`src/rtl/spike_scheduler.sv`:
```
// rtl/spike_scheduler.sv - time-stamped spike event scheduler feeding nn row lines
module spike_scheduler #(
    parameter int NUM_SYNAPSE_ROWS = 2,
    parameter int TIME_WIDTH       = 16,
    parameter int DEPTH            = 8,
    parameter int ROW_W            = (NUM_SYNAPSE_ROWS > 1) ? $clog2(NUM_SYNAPSE_ROWS) : 1
) (
    input  logic                        clk,
    input  logic                        reset,
    input  logic                        enable,
    input  logic                        clear_time,
    input  logic                        ev_valid,
    output logic                        ev_ready,
    input  logic [TIME_WIDTH-1:0]       ev_time,
    input  logic [ROW_W-1:0]            ev_row,
    output logic [NUM_SYNAPSE_ROWS-1:0] spike_out,
    output logic [TIME_WIDTH-1:0]       now,
    output logic [$clog2(DEPTH):0]      pending,
    output logic                        err_order,
    output logic                        err_row,
    output logic                        err_late
);

    localparam int AW = $clog2(DEPTH);

    // Event storage; pointers carry one extra wrap bit so full and empty differ.
    logic [TIME_WIDTH-1:0]       r_mem_time [DEPTH];
    logic [ROW_W-1:0]            r_mem_row  [DEPTH];
    logic [AW:0]                 r_wr_ptr;
    logic [AW:0]                 r_rd_ptr;
    logic [TIME_WIDTH-1:0]       r_now;
    logic [TIME_WIDTH-1:0]       r_last_time;
    logic [NUM_SYNAPSE_ROWS-1:0] r_spike;
    logic                        r_err_order;
    logic                        r_err_row;
    logic                        r_err_late;

    logic [AW:0]                 w_count;
    logic                        w_full;
    logic                        w_empty;
    logic                        w_accept;
    logic                        w_row_bad;
    logic                        w_order_bad;
    logic                        w_push;
    logic                        w_due;
    logic [TIME_WIDTH-1:0]       w_head_time;
    logic [ROW_W-1:0]            w_head_row;
    logic [NUM_SYNAPSE_ROWS-1:0] w_onehot;

    assign w_count     = r_wr_ptr - r_rd_ptr;
    assign w_full      = (w_count == (AW+1)'(DEPTH));
    assign w_empty     = (r_wr_ptr == r_rd_ptr);
    assign ev_ready    = !w_full && !clear_time;
    assign w_accept    = ev_valid && ev_ready;

    // A row index can only be out of range when its field can encode more rows than exist.
    generate
        if ((1 << ROW_W) > NUM_SYNAPSE_ROWS) begin : g_row_chk
            assign w_row_bad = (ev_row >= ROW_W'(NUM_SYNAPSE_ROWS));
        end else begin : g_row_nochk
            assign w_row_bad = 1'b0;
        end
    endgenerate

    // Row errors take priority: a bad-row event never reaches the ordering check.
    assign w_order_bad = !w_row_bad && (ev_time < r_last_time);
    assign w_push      = w_accept && !w_row_bad && !w_order_bad;

    assign w_head_time = r_mem_time[r_rd_ptr[AW-1:0]];
    assign w_head_row  = r_mem_row[r_rd_ptr[AW-1:0]];
    assign w_due       = enable && !w_empty && (w_head_time <= r_now);

    // Decode the head row into the one-hot release pattern.
    always_comb begin
        w_onehot = '0;
        for (int i = 0; i < NUM_SYNAPSE_ROWS; i++) begin
            if (w_head_row == ROW_W'(i)) begin
                w_onehot[i] = 1'b1;
            end
        end
    end

    // Event payload write; contents are don't-care until the write pointer covers them.
    always_ff @(posedge clk) begin
        if (w_push) begin
            r_mem_time[r_wr_ptr[AW-1:0]] <= ev_time;
            r_mem_row[r_wr_ptr[AW-1:0]]  <= ev_row;
        end
    end

    // Pointers, time counter, release pulse and sticky error flags.
    always_ff @(posedge clk or negedge reset) begin
        if (!reset) begin
            r_wr_ptr    <= '0;
            r_rd_ptr    <= '0;
            r_now       <= '0;
            r_last_time <= '0;
            r_spike     <= '0;
            r_err_order <= 1'b0;
            r_err_row   <= 1'b0;
            r_err_late  <= 1'b0;
        end else if (clear_time) begin
            r_wr_ptr    <= '0;
            r_rd_ptr    <= '0;
            r_now       <= '0;
            r_last_time <= '0;
            r_spike     <= '0;
            r_err_order <= 1'b0;
            r_err_row   <= 1'b0;
            r_err_late  <= 1'b0;
        end else begin
            if (w_push) begin
                r_wr_ptr    <= r_wr_ptr + (AW+1)'(1);
                r_last_time <= ev_time;
            end
            if (w_accept && w_row_bad) begin
                r_err_row <= 1'b1;
            end
            if (w_accept && w_order_bad) begin
                r_err_order <= 1'b1;
            end
            // Time freezes while a due event drains so same-timestamp events serialise.
            if (w_due) begin
                r_rd_ptr <= r_rd_ptr + (AW+1)'(1);
                r_spike  <= w_onehot;
                if (w_head_time < r_now) begin
                    r_err_late <= 1'b1;
                end
            end else begin
                r_spike <= '0;
                if (enable) begin
                    r_now <= r_now + TIME_WIDTH'(1);
                end
            end
        end
    end

    assign spike_out = r_spike;
    assign now       = r_now;
    assign pending   = w_count;
    assign err_order = r_err_order;
    assign err_row   = r_err_row;
    assign err_late  = r_err_late;

endmodule

```
`config.mk`:
```
export PLATFORM = ihp-sg13g2
export DESIGN_NAME = spike_scheduler
export DESIGN_NICKNAME = d
export VERILOG_FILES = /design/src/rtl/spike_scheduler.sv
export SDC_FILE = /design/constraint.sdc
export NUM_CORES = 1
export LEC_CHECK = 0
export ABC_CLOCK_PERIOD_IN_PS = 3600
export BUFFER_PORTS_ARGS = -buffer_cell sg13g2_buf_2
export CORE_MARGIN = 20
export CORE_UTILIZATION = 50
export DETAILED_ROUTE_END_ITERATION = 7
export GPL_ROUTABILITY_DRIVEN = 0
export HOLD_SLACK_MARGIN = 0.03
export PLACE_DENSITY = 0.69
export SLEW_MARGIN = 10
export SYNTH_ARGS = -nofsm -noshare
export SYNTH_HDL_FRONTEND = slang
export SYNTH_SLANG_ARGS = --single-unit
```
`constraint.sdc`:
```
create_clock -name clk -period 3.6 [get_ports clk]
set_clock_uncertainty 0.1 [all_clocks]
set_input_delay 0.54 -clock clk [delete_from_list [all_inputs] [get_ports clk]]
set_output_delay 0.54 -clock clk [all_outputs]
set_load 0.05 [all_outputs]
```
==> flow_metrics.tcl, run 1 <==
set metrics [dict create \
    status "complete, but fails checks" \
    die_h_um 224.4 \
    cp_data_arrival_time_ps 2920 \
    hp-class "flop to flop" \
    ys_ff_latch 180 \
    cts_tree "built" \
    slowest_delay_ps 300 \
    critPathLaunchType "flop" \
    peakVddDrop_uv 5584 \
    grt_use_total 0.08051 \
    r2r_setup_slack_ps 820 \
    core_um2 33360 \
    dieWidth_um 224.4 \
    cp.required_ps 3750 \
    comb_power_share 0.108 \
    hold_viol_final 0 \
    synth-seq-area-share 0.5186 \
    wl_per_cell_um 28.32 \
    fill_cells 1669 \
    tightestPinTransition_ps 538.6 \
    path_cells "buf_4 -> buf_1 -> mux4_1 -> mux2_1 -> xnor2_1 -> nor4_1 -> a221oi_1 -> o21ai_1 -> buf_2 -> buf_1 -> nand3_1 -> a21oi_1" \
    rsz0062_at_grt "no" \
    relSlewSlack 0.7852 \
    cts_buffers 49 \
    grt_pass1_wl_mm 46.64 \
    grt_pass1_vias 6864 \
    num_rows 48 \
    area_delta_synth_final_pct 16.45 \
    die_area_um2 50360 \
    drtIter0Drc 322 \
    cts_sinks 180 \
    final_cells 1055 \
    path_common_cell "buf_1" \
    nets 1067 \
    nWellTaps 0 \
    cts_resized 0 \
    reg2regPathDepth 12 \
    antenna_found_initial 0 \
    clkTransAtPathRegs_ps 30 \
    cts-htree-levels 5 \
    vias 6336 \
    endpoint_kind "flop" \
    tns_ps 0 \
    endpoint "now[12]" \
    grt_start_max_net_pins 17 \
    final_common_cell "mux2_1" \
    internal_power_mw 4.747 \
    synth.cell_area_um2 17000 \
    dr.pass1.iters 5 \
    ant_nets 0 \
    leakagePower_nw 971.6 \
    start_util 0.5098 \
    final_area_um2 19800 \
    gr-total-overflow 0 \
    setup.worst_path.start "r_rd_ptr[0]" \
    drv_fanout 1 \
    n_antenna_cell 0 \
    pwr-share-seq 0.551 \
    synthCells 803 \
    drv_cap 0 \
    dpl.hpwl_mm 22.55 \
    p_per_area_nw_per_um2 291.8 \
    place_inst 994 \
    timing.rr.start "r_rd_ptr[0]" \
    viasPerCell 6.006 \
    p_sw_mw 1.030 \
    clk_path_buf_depth 3 \
    worstPathMaxFanout 8 \
    port_buffers 46 \
    drc 0 \
    crit_type "flop to flop" \
    cts_root_buf "buf_8" \
    pwr-share-clk 0.341 \
    min_period_ps 2776 \
    fin_crit_sh 0.7711 \
    drive_above_1_share 0.1033 \
    r2r_end "now[12]" \
    totalWireLength_mm 29.88 \
    fmax_mhz 360.2 \
    finalSetupViolations 0 \
    placed_area_um2 18230 \
    drv_slew 0 \
    postCtsHoldBufs 0 \
    violations "max-fanout violations" \
    critPathSlowestCell "mux4_1" \
    post-cts-setup-buffers 0 \
    synth.distinct_cells 37 \
    mostFrequentLayoutCells "mux2_1, dfrbpq_1, tiehi, buf_1, buf_2" \
    p_total_mw 5.778 \
    avgSynthCellArea_um2 21.18 \
    io_pins 48 \
    swShare 0.1782 \
    ys_warn_count 1 \
    insertion_delay_ps 380 \
]
==> sequential cells by signal, indices dropped and copies added (netlist names) <==
name	cells
err_late	1
err_order	1
now	16
r_last_time	16
r_mem_row	8
r_mem_time	128
r_rd_ptr	4
r_wr_ptr	4
spike_out	2
==> final cells by class <==
class	count	area [µm²]	area share
Sequential cell	180	8818	0.4453
Multi-Input combinational cell	522	7239	0.3656
Clock inverter	12	65.32	0.003299
Tie cell	137	994.3	0.05021
Timing Repair Buffer	129	1040	0.05250
Clock buffer	49	1504	0.07596
Inverter	26	141.5	0.007147
==> cells in the mapped netlist <==
master | number | area [µm²]
a21o_1 | 19 | 241.3
a21oi_1 | 23 | 208.7
a221oi_1 | 5 | 72.58
a22oi_1 | 16 | 173.6
and2_1 | 8 | 72.58
and3_1 | 9 | 114.3
and4_1 | 2 | 29.03
buf_1 | 36 | 261.3
buf_16 | 1 | 45.36
buf_2 | 17 | 154.2
buf_4 | 13 | 188.7
buf_8 | 6 | 141.5
dfrbpq_1 | 180 | 8818
inv_1 | 26 | 141.5
mux2_1 | 184 | 3338
mux4_1 | 20 | 762.0
nand2_1 | 30 | 217.7
nand2b_1 | 28 | 254.0
nand3_1 | 33 | 299.4
nand3b_1 | 3 | 38.10
nand4_1 | 8 | 87.09
nor2_1 | 30 | 217.7
nor2_2 | 2 | 21.77
nor2b_1 | 24 | 217.7
nor2b_2 | 1 | 12.70
nor3_1 | 10 | 90.72
nor3_2 | 1 | 16.33
nor4_1 | 6 | 65.32
nor4_2 | 2 | 43.55
o21ai_1 | 31 | 281.2
or2_1 | 5 | 45.36
or3_1 | 1 | 12.70
or4_1 | 1 | 14.52
tiehi | 1 | 7.258
tielo | 1 | 7.258
xnor2_1 | 10 | 145.2
xor2_1 | 10 | 145.2
==> metal layers <==
layer   global-route usage  vias up  routed length [µm]
Metal5                   0        -                  11
Metal2              0.1877     2892               15310
Metal1                   -     3359                   -
Metal4           0.0003475        2                 361
Metal3              0.1388       83               14190
==> worst max-delay path: cells and delay by family, from the launching register on <==
| kind | cells | cell delay, ps |
|---|---|---|
| AO/OA/AOI/OAI | 3 | 530 |
| XOR/XNOR | 1 | 130 |
| buffers and inverters | 4 | 850 |
| flip-flops | 1 | 250 |
| multiplexers | 2 | 490 |
| AND/OR/NAND/NOR | 2 | 290 |
==> power groups by stage <==
stage | sequential (mW) | combinational [mW] | clock (mW)
3_5_place_dp | 3.21 | 0.621 | 0
5_1_grt | 3.20 | 0.687 | 2.07
4_1_cts | 3.18 | 0.627 | 1.98
2_1_floorplan | 3.17 | 0.501 | 0
3_3_place_gp | 3.20 | 0.611 | 0
6_report | 3.18 | 0.627 | 1.97
==> worst min path at each step <==
stage | from | end | slack (ps) | cells past startpoint
floorplan | r_last_time[0] | r_last_time[0] | 180 | 2
CTS | err_late | err_late | 190 | 2
detailed placement | err_late | err_late | 190 | 2
global route | err_late | err_late | 210 | 2
global placement | r_last_time[0] | r_last_time[0] | 190 | 2
finish | err_late | err_late | 190 | 2
==> through the flow <==
step                  util  hold slack [ps]  worst slack (ps)
floorplan                -            175.6              1138
global placement    0.5466            185.2             770.4
detailed placement  0.5466            185.6             776.3
CTS                 0.5937            195.0             839.6
global route        0.5937            210.2             625.2
finish              0.5937            191.1             823.9
==> kinds of logic (layout without fill, tap and decap cells) <==
logic type | Yosys count | in the layout | synth area share
AO/OA/AOI/OAI | 94 | 94 | 0.05748
buffers and inverters | 99 | 216 | 0.05485
AND/OR/NAND/NOR | 204 | 204 | 0.1100
XOR/XNOR | 20 | 20 | 0.01707
flip-flops | 180 | 180 | 0.5186
multiplexers | 204 | 204 | 0.2412
other | 2 | 137 | 0.0008536
Power figures use the tool's default switching activity.
==> run 2, diff against run 1 <==
ABC_CLOCK_PERIOD_IN_PS = 2800   (was 3600)
clock period = 2.8 ns   (was 3.6 ns; I/O delays follow)
==> flow_metrics.tcl, run 2 (same netlist as run 1, synthesis figures left out) <==
set metrics [dict create \
    mostFrequentLayoutCells "mux2_1, dfrbpq_1, tiehi, buf_1, buf_2" \
    cts_root_buf "buf_8" \
    tightestPinTransition_ps 339.5 \
    totalWireLength_mm 30.16 \
    die_h_um 224.4 \
    area_delta_synth_final_pct 17.06 \
    leakagePower_nw 973.9 \
    min_period_ps 2535 \
    hold_viol_final 0 \
    p_per_area_nw_per_um2 372.9 \
    clk_path_buf_depth 3 \
    gr-total-overflow 0 \
    final_area_um2 19910 \
    tns_ps 0 \
    grt_start_max_net_pins 17 \
    relSlewSlack 0.8646 \
    ant_nets 0 \
    io_pins 48 \
    dr_wl_metal3_mm 14.21 \
    crit_type "flop to flop" \
    drtIter0Drc 240 \
    r2r_setup_slack_ps 270 \
    cts_tree "built" \
    dieWidth_um 224.4 \
    grt_use_total 0.08059 \
    grt_pass1_vias 6878 \
    reg2regPathDepth 13 \
    worstPathMaxFanout 8 \
    dr.pass1.iters 4 \
    final_common_cell "mux2_1" \
    grt_pass1_wl_mm 47.07 \
    drv_cap 0 \
    cts-htree-levels 5 \
    drive_above_1_share 0.1052 \
    wl_metal4_um 596 \
    rsz0062_at_grt "no" \
    core_um2 33360 \
    nWellTaps 0 \
    endpoint "now[10]" \
    placed_area_um2 18310 \
    hold_ws_ps 119.6 \
    fill_cells 1652 \
    start_util 0.5098 \
    viasPerCell 5.941 \
    antenna_found_initial 0 \
    critPathLaunchType "flop" \
    dpl.hpwl_mm 23.05 \
    fin_util 0.5968 \
    vias 6327 \
    nets 1077 \
    post-cts-setup-buffers 0 \
    insertion_delay_ps 370 \
    timing.rr.start "r_rd_ptr[0]" \
    hp-class "input pin to flop" \
    postCtsHoldBufs 0 \
    cp_data_arrival_time_ps 2670 \
    clkTransAtPathRegs_ps 30 \
    wl_per_cell_um 28.32 \
    violations "max-fanout violations" \
    r2r_end "now[10]" \
    finalSetupViolations 0 \
    metal2_length_mm 15.35 \
    drv_slew 0 \
    setup.worst_path.start "r_rd_ptr[0]" \
    cts_resized 0 \
    status "complete, but fails checks" \
    port_buffers 46 \
    peakVddDrop_uv 8328 \
    cts_sinks 180 \
    cts_buffers 49 \
    endpoint_kind "flop" \
    drv_fanout 1 \
    fmax_mhz 394.5 \
    num_rows 48 \
    die_area_um2 50360 \
    cp.required_ps 2940 \
    drc 0 \
    fin_crit_sh 0.9054 \
    largest_reg_flops 128 \
    n_antenna_cell 0 \
]
==> run 2: changes by cell type in the layout (fill, tap and decap cells not counted), sizes merged <==
cell / delta
buf: +10
==> run 2: worst min-delay path by stage <==
stage                    from             end  cells after the start
3_5_place_dp         err_late        err_late                      2
3_3_place_gp   r_last_time[0]  r_last_time[0]                      2
5_1_grt            clear_time          now[0]                      2
2_1_floorplan  r_last_time[0]  r_last_time[0]                      2
6_report           clear_time          now[0]                      2
4_1_cts            clear_time          now[0]                      2
==> run 2: critical path: stages, from the launching register on <==
cell	delay [ps]
dfrbpq_1	270
buf_8	150
buf_2	150
mux2_1	190
a22oi_1	160
a21o_1	170
nand4_1	150
nor4_1	180
a221oi_1	140
o21ai_1	150
buf_1	190
buf_1	180
nand3_1	110
a21oi_1	110
==> run 2: area by class of cell <==
type / instances / area (µm²) / share of cell area
Clock buffer: 49 / 1504 / 0.07556
Clock inverter: 12 / 65.32 / 0.003281
Inverter: 26 / 141.5 / 0.007110
Multi-Input combinational cell: 522 / 7239 / 0.3637
Sequential cell: 180 / 8818 / 0.4430
Tie cell: 137 / 994.3 / 0.04995
Timing Repair Buffer: 139 / 1143 / 0.05742
==> run 2: power by group <==
part	internal (mW)	switching (mW)
Clock	1.71	0.823
Sequential	3.96	0.133
Combinational	0.440	0.360
==> run 2: per-stage QoR <==
stage	total power, mW	worst slack (ps)	std cells
2_1_floorplan	4.717	337.6	938
3_3_place_gp	4.902	259.1	1002
3_5_place_dp	4.916	174.2	1002
4_1_cts	7.448	186.8	1063
5_1_grt	7.665	45.76	1065
6_report	7.422	265.0	1065
==> run 2: per-layer routing <==
metal   vias to the layer above  GRT usage  share of wire
Metal5                        -          0              0
Metal4                        0  0.0008688          0.020
Metal3                       85     0.1362           0.47
Metal2                     2864     0.1908           0.51
Metal1                     3378          -              -
==> run 3, diff against run 2 <==
CTS_BUF_LIST = sg13g2_buf_16   (was not set)
==> flow_metrics.tcl, run 3 (same netlist as run 1, synthesis figures left out) <==
set metrics [dict create \
    path_cells "buf_8 -> buf_2 -> mux2_1 -> a22oi_1 -> a21o_1 -> nand4_1 -> nor4_1 -> a221oi_1 -> o21ai_1 -> buf_1 -> buf_1 -> nand3_1 -> a21oi_1" \
    drtIter0Drc 271 \
    largest_reg_flops 128 \
    n_antenna_cell 0 \
    fin_util 0.6183 \
    grt_pass1_vias 6897 \
    timing.rr.start "r_rd_ptr[0]" \
    die_h_um 224.4 \
    grt_start_max_net_pins 17 \
    clkTransAtPathRegs_ps 20 \
    hp-class "flop to flop" \
    worstPathMaxFanout 8 \
    totalWireLength_mm 30.74 \
    hp-start "err_order" \
    status "complete, but fails checks" \
    p_per_area_nw_per_um2 408.6 \
    grt_use_total 0.08263 \
    rsz0062_at_grt "no" \
    area_delta_synth_final_pct 21.29 \
    finalSetupViolations 0 \
    fmax_mhz 394.7 \
    drv_fanout 1 \
    clk_path_buf_depth 3 \
    min_period_ps 2534 \
    cts_resized 0 \
    num_rows 48 \
    tightestPinTransition_ps 319.9 \
    critPathSlowestCell "dfrbpq_1" \
    violations "max-fanout violations" \
    fin_crit_sh 0.9049 \
    dr.pass1.iters 4 \
    setup_ws_ps 266.2 \
    r2r_end "now[13]" \
    p_total_mw 8.426 \
    cts-htree-levels 5 \
    drv_slew 0 \
    cp_data_arrival_time_ps 2590 \
    final_common_cell "mux2_1" \
    crit_type "flop to flop" \
    cts_buffers 49 \
    grt_use_metal4 0 \
    dpl.hpwl_mm 23.05 \
    relSlewSlack 0.8724 \
    wl_per_cell_um 28.86 \
    nWellTaps 0 \
    post-cts-setup-buffers 0 \
    metal2_usage 0.1992 \
    critPathLaunchType "flop" \
    start_util 0.5098 \
    grt_pass1_wl_mm 48.04 \
    viasPerCell 6.017 \
    io_pins 48 \
    drive_above_1_share 0.1052 \
    gr-usage-metal3 0.1376 \
    holdPathStages 2 \
    ant_nets 0 \
    postCtsHoldBufs 0 \
    insertion_delay_ps 290 \
    final_area_um2 20620 \
    holdPathEnd "err_order" \
    drv_cap 0 \
    port_buffers 46 \
    reg2regPathDepth 13 \
    cts_tree "built" \
    antenna_found_initial 0 \
    placed_area_um2 18310 \
    r2r_setup_slack_ps 270 \
    mostFrequentLayoutCells "mux2_1, dfrbpq_1, tiehi, buf_1, buf_2" \
    tns_ps 0 \
    endpoint_kind "flop" \
    slowest_delay_ps 270 \
    path_common_cell "buf_1" \
    dieWidth_um 224.4 \
    drc 0 \
    peakVddDrop_uv 9072 \
    cts_root_buf "buf_16" \
    nets 1077 \
    gr-max-usage-layer "Metal2" \
    leakagePower_nw 954.4 \
    vias 6408 \
    hold_viol_final 0 \
    dpl_worst_slack_ps 174.2 \
    core_um2 33360 \
    gr-total-overflow 0 \
    cts_sinks 180 \
    die_area_um2 50360 \
    cp.required_ps 2860 \
]
-- run 3: cell types whose count changed in the layout (fill, tap and decap cells not counted) --
cell / delta
buf_16: +33
buf_8: -33
-- run 3: final cells by class --
cell class,count,area [µm²]
Tie cell,137,994.3
Inverter,26,141.5
Clock buffer,49,2223
Sequential cell,180,8818
Timing Repair Buffer,139,1143
Fill cell,1590,12730
Clock inverter,12,65.32
Multi-Input combinational cell,522,7239
-- run 3: how the worst max path moves through the flow --
stage | start | endpoint | slack, ps | depth (start not counted)
final | r_rd_ptr[0] | now[13] | 270 | 13
after global routing | r_rd_ptr[2] | r_mem_time[1][13] | 40 | 12
after CTS | r_rd_ptr[2] | r_mem_time[7][0] | 160 | 11
after detailed placement | ev_time[0] | r_mem_time[7][12] | 170 | 12
after global placement | r_rd_ptr[2] | r_mem_time[7][0] | 260 | 11
after floorplan | r_rd_ptr[0] | r_mem_time[5][11] | 340 | 13
-- run 3: layer usage --
metal | part of all wire | routed length [µm]
Metal5 | 0.00062 | 19
Metal2 | 0.52 | 15910
Metal4 | 0.016 | 488
Metal3 | 0.47 | 14330
-- run 3: stage by stage --
stage                     hold WS [ps]  std cells
after floorplan                  175.6        938
after global placement           185.7       1002
after detailed placement         182.6       1002
after CTS                        189.3       1063
after global routing             194.1       1065
final                            196.5       1065
-- run 3: critical path, delay by kind of cell, from the launching register on --
kind | cells | cell delay (ps)
AO/OA/AOI/OAI | 5 | 720
buffers and inverters | 4 | 680
AND/OR/NAND/NOR | 3 | 440
flip-flops | 1 | 270
multiplexers | 1 | 190
-- run 3: where the power goes --
part | switching, mW | internal (mW)
clock network | 0.975 | 2.55
registers | 0.135 | 3.96
logic | 0.365 | 0.440
total | 1.48 | 6.95
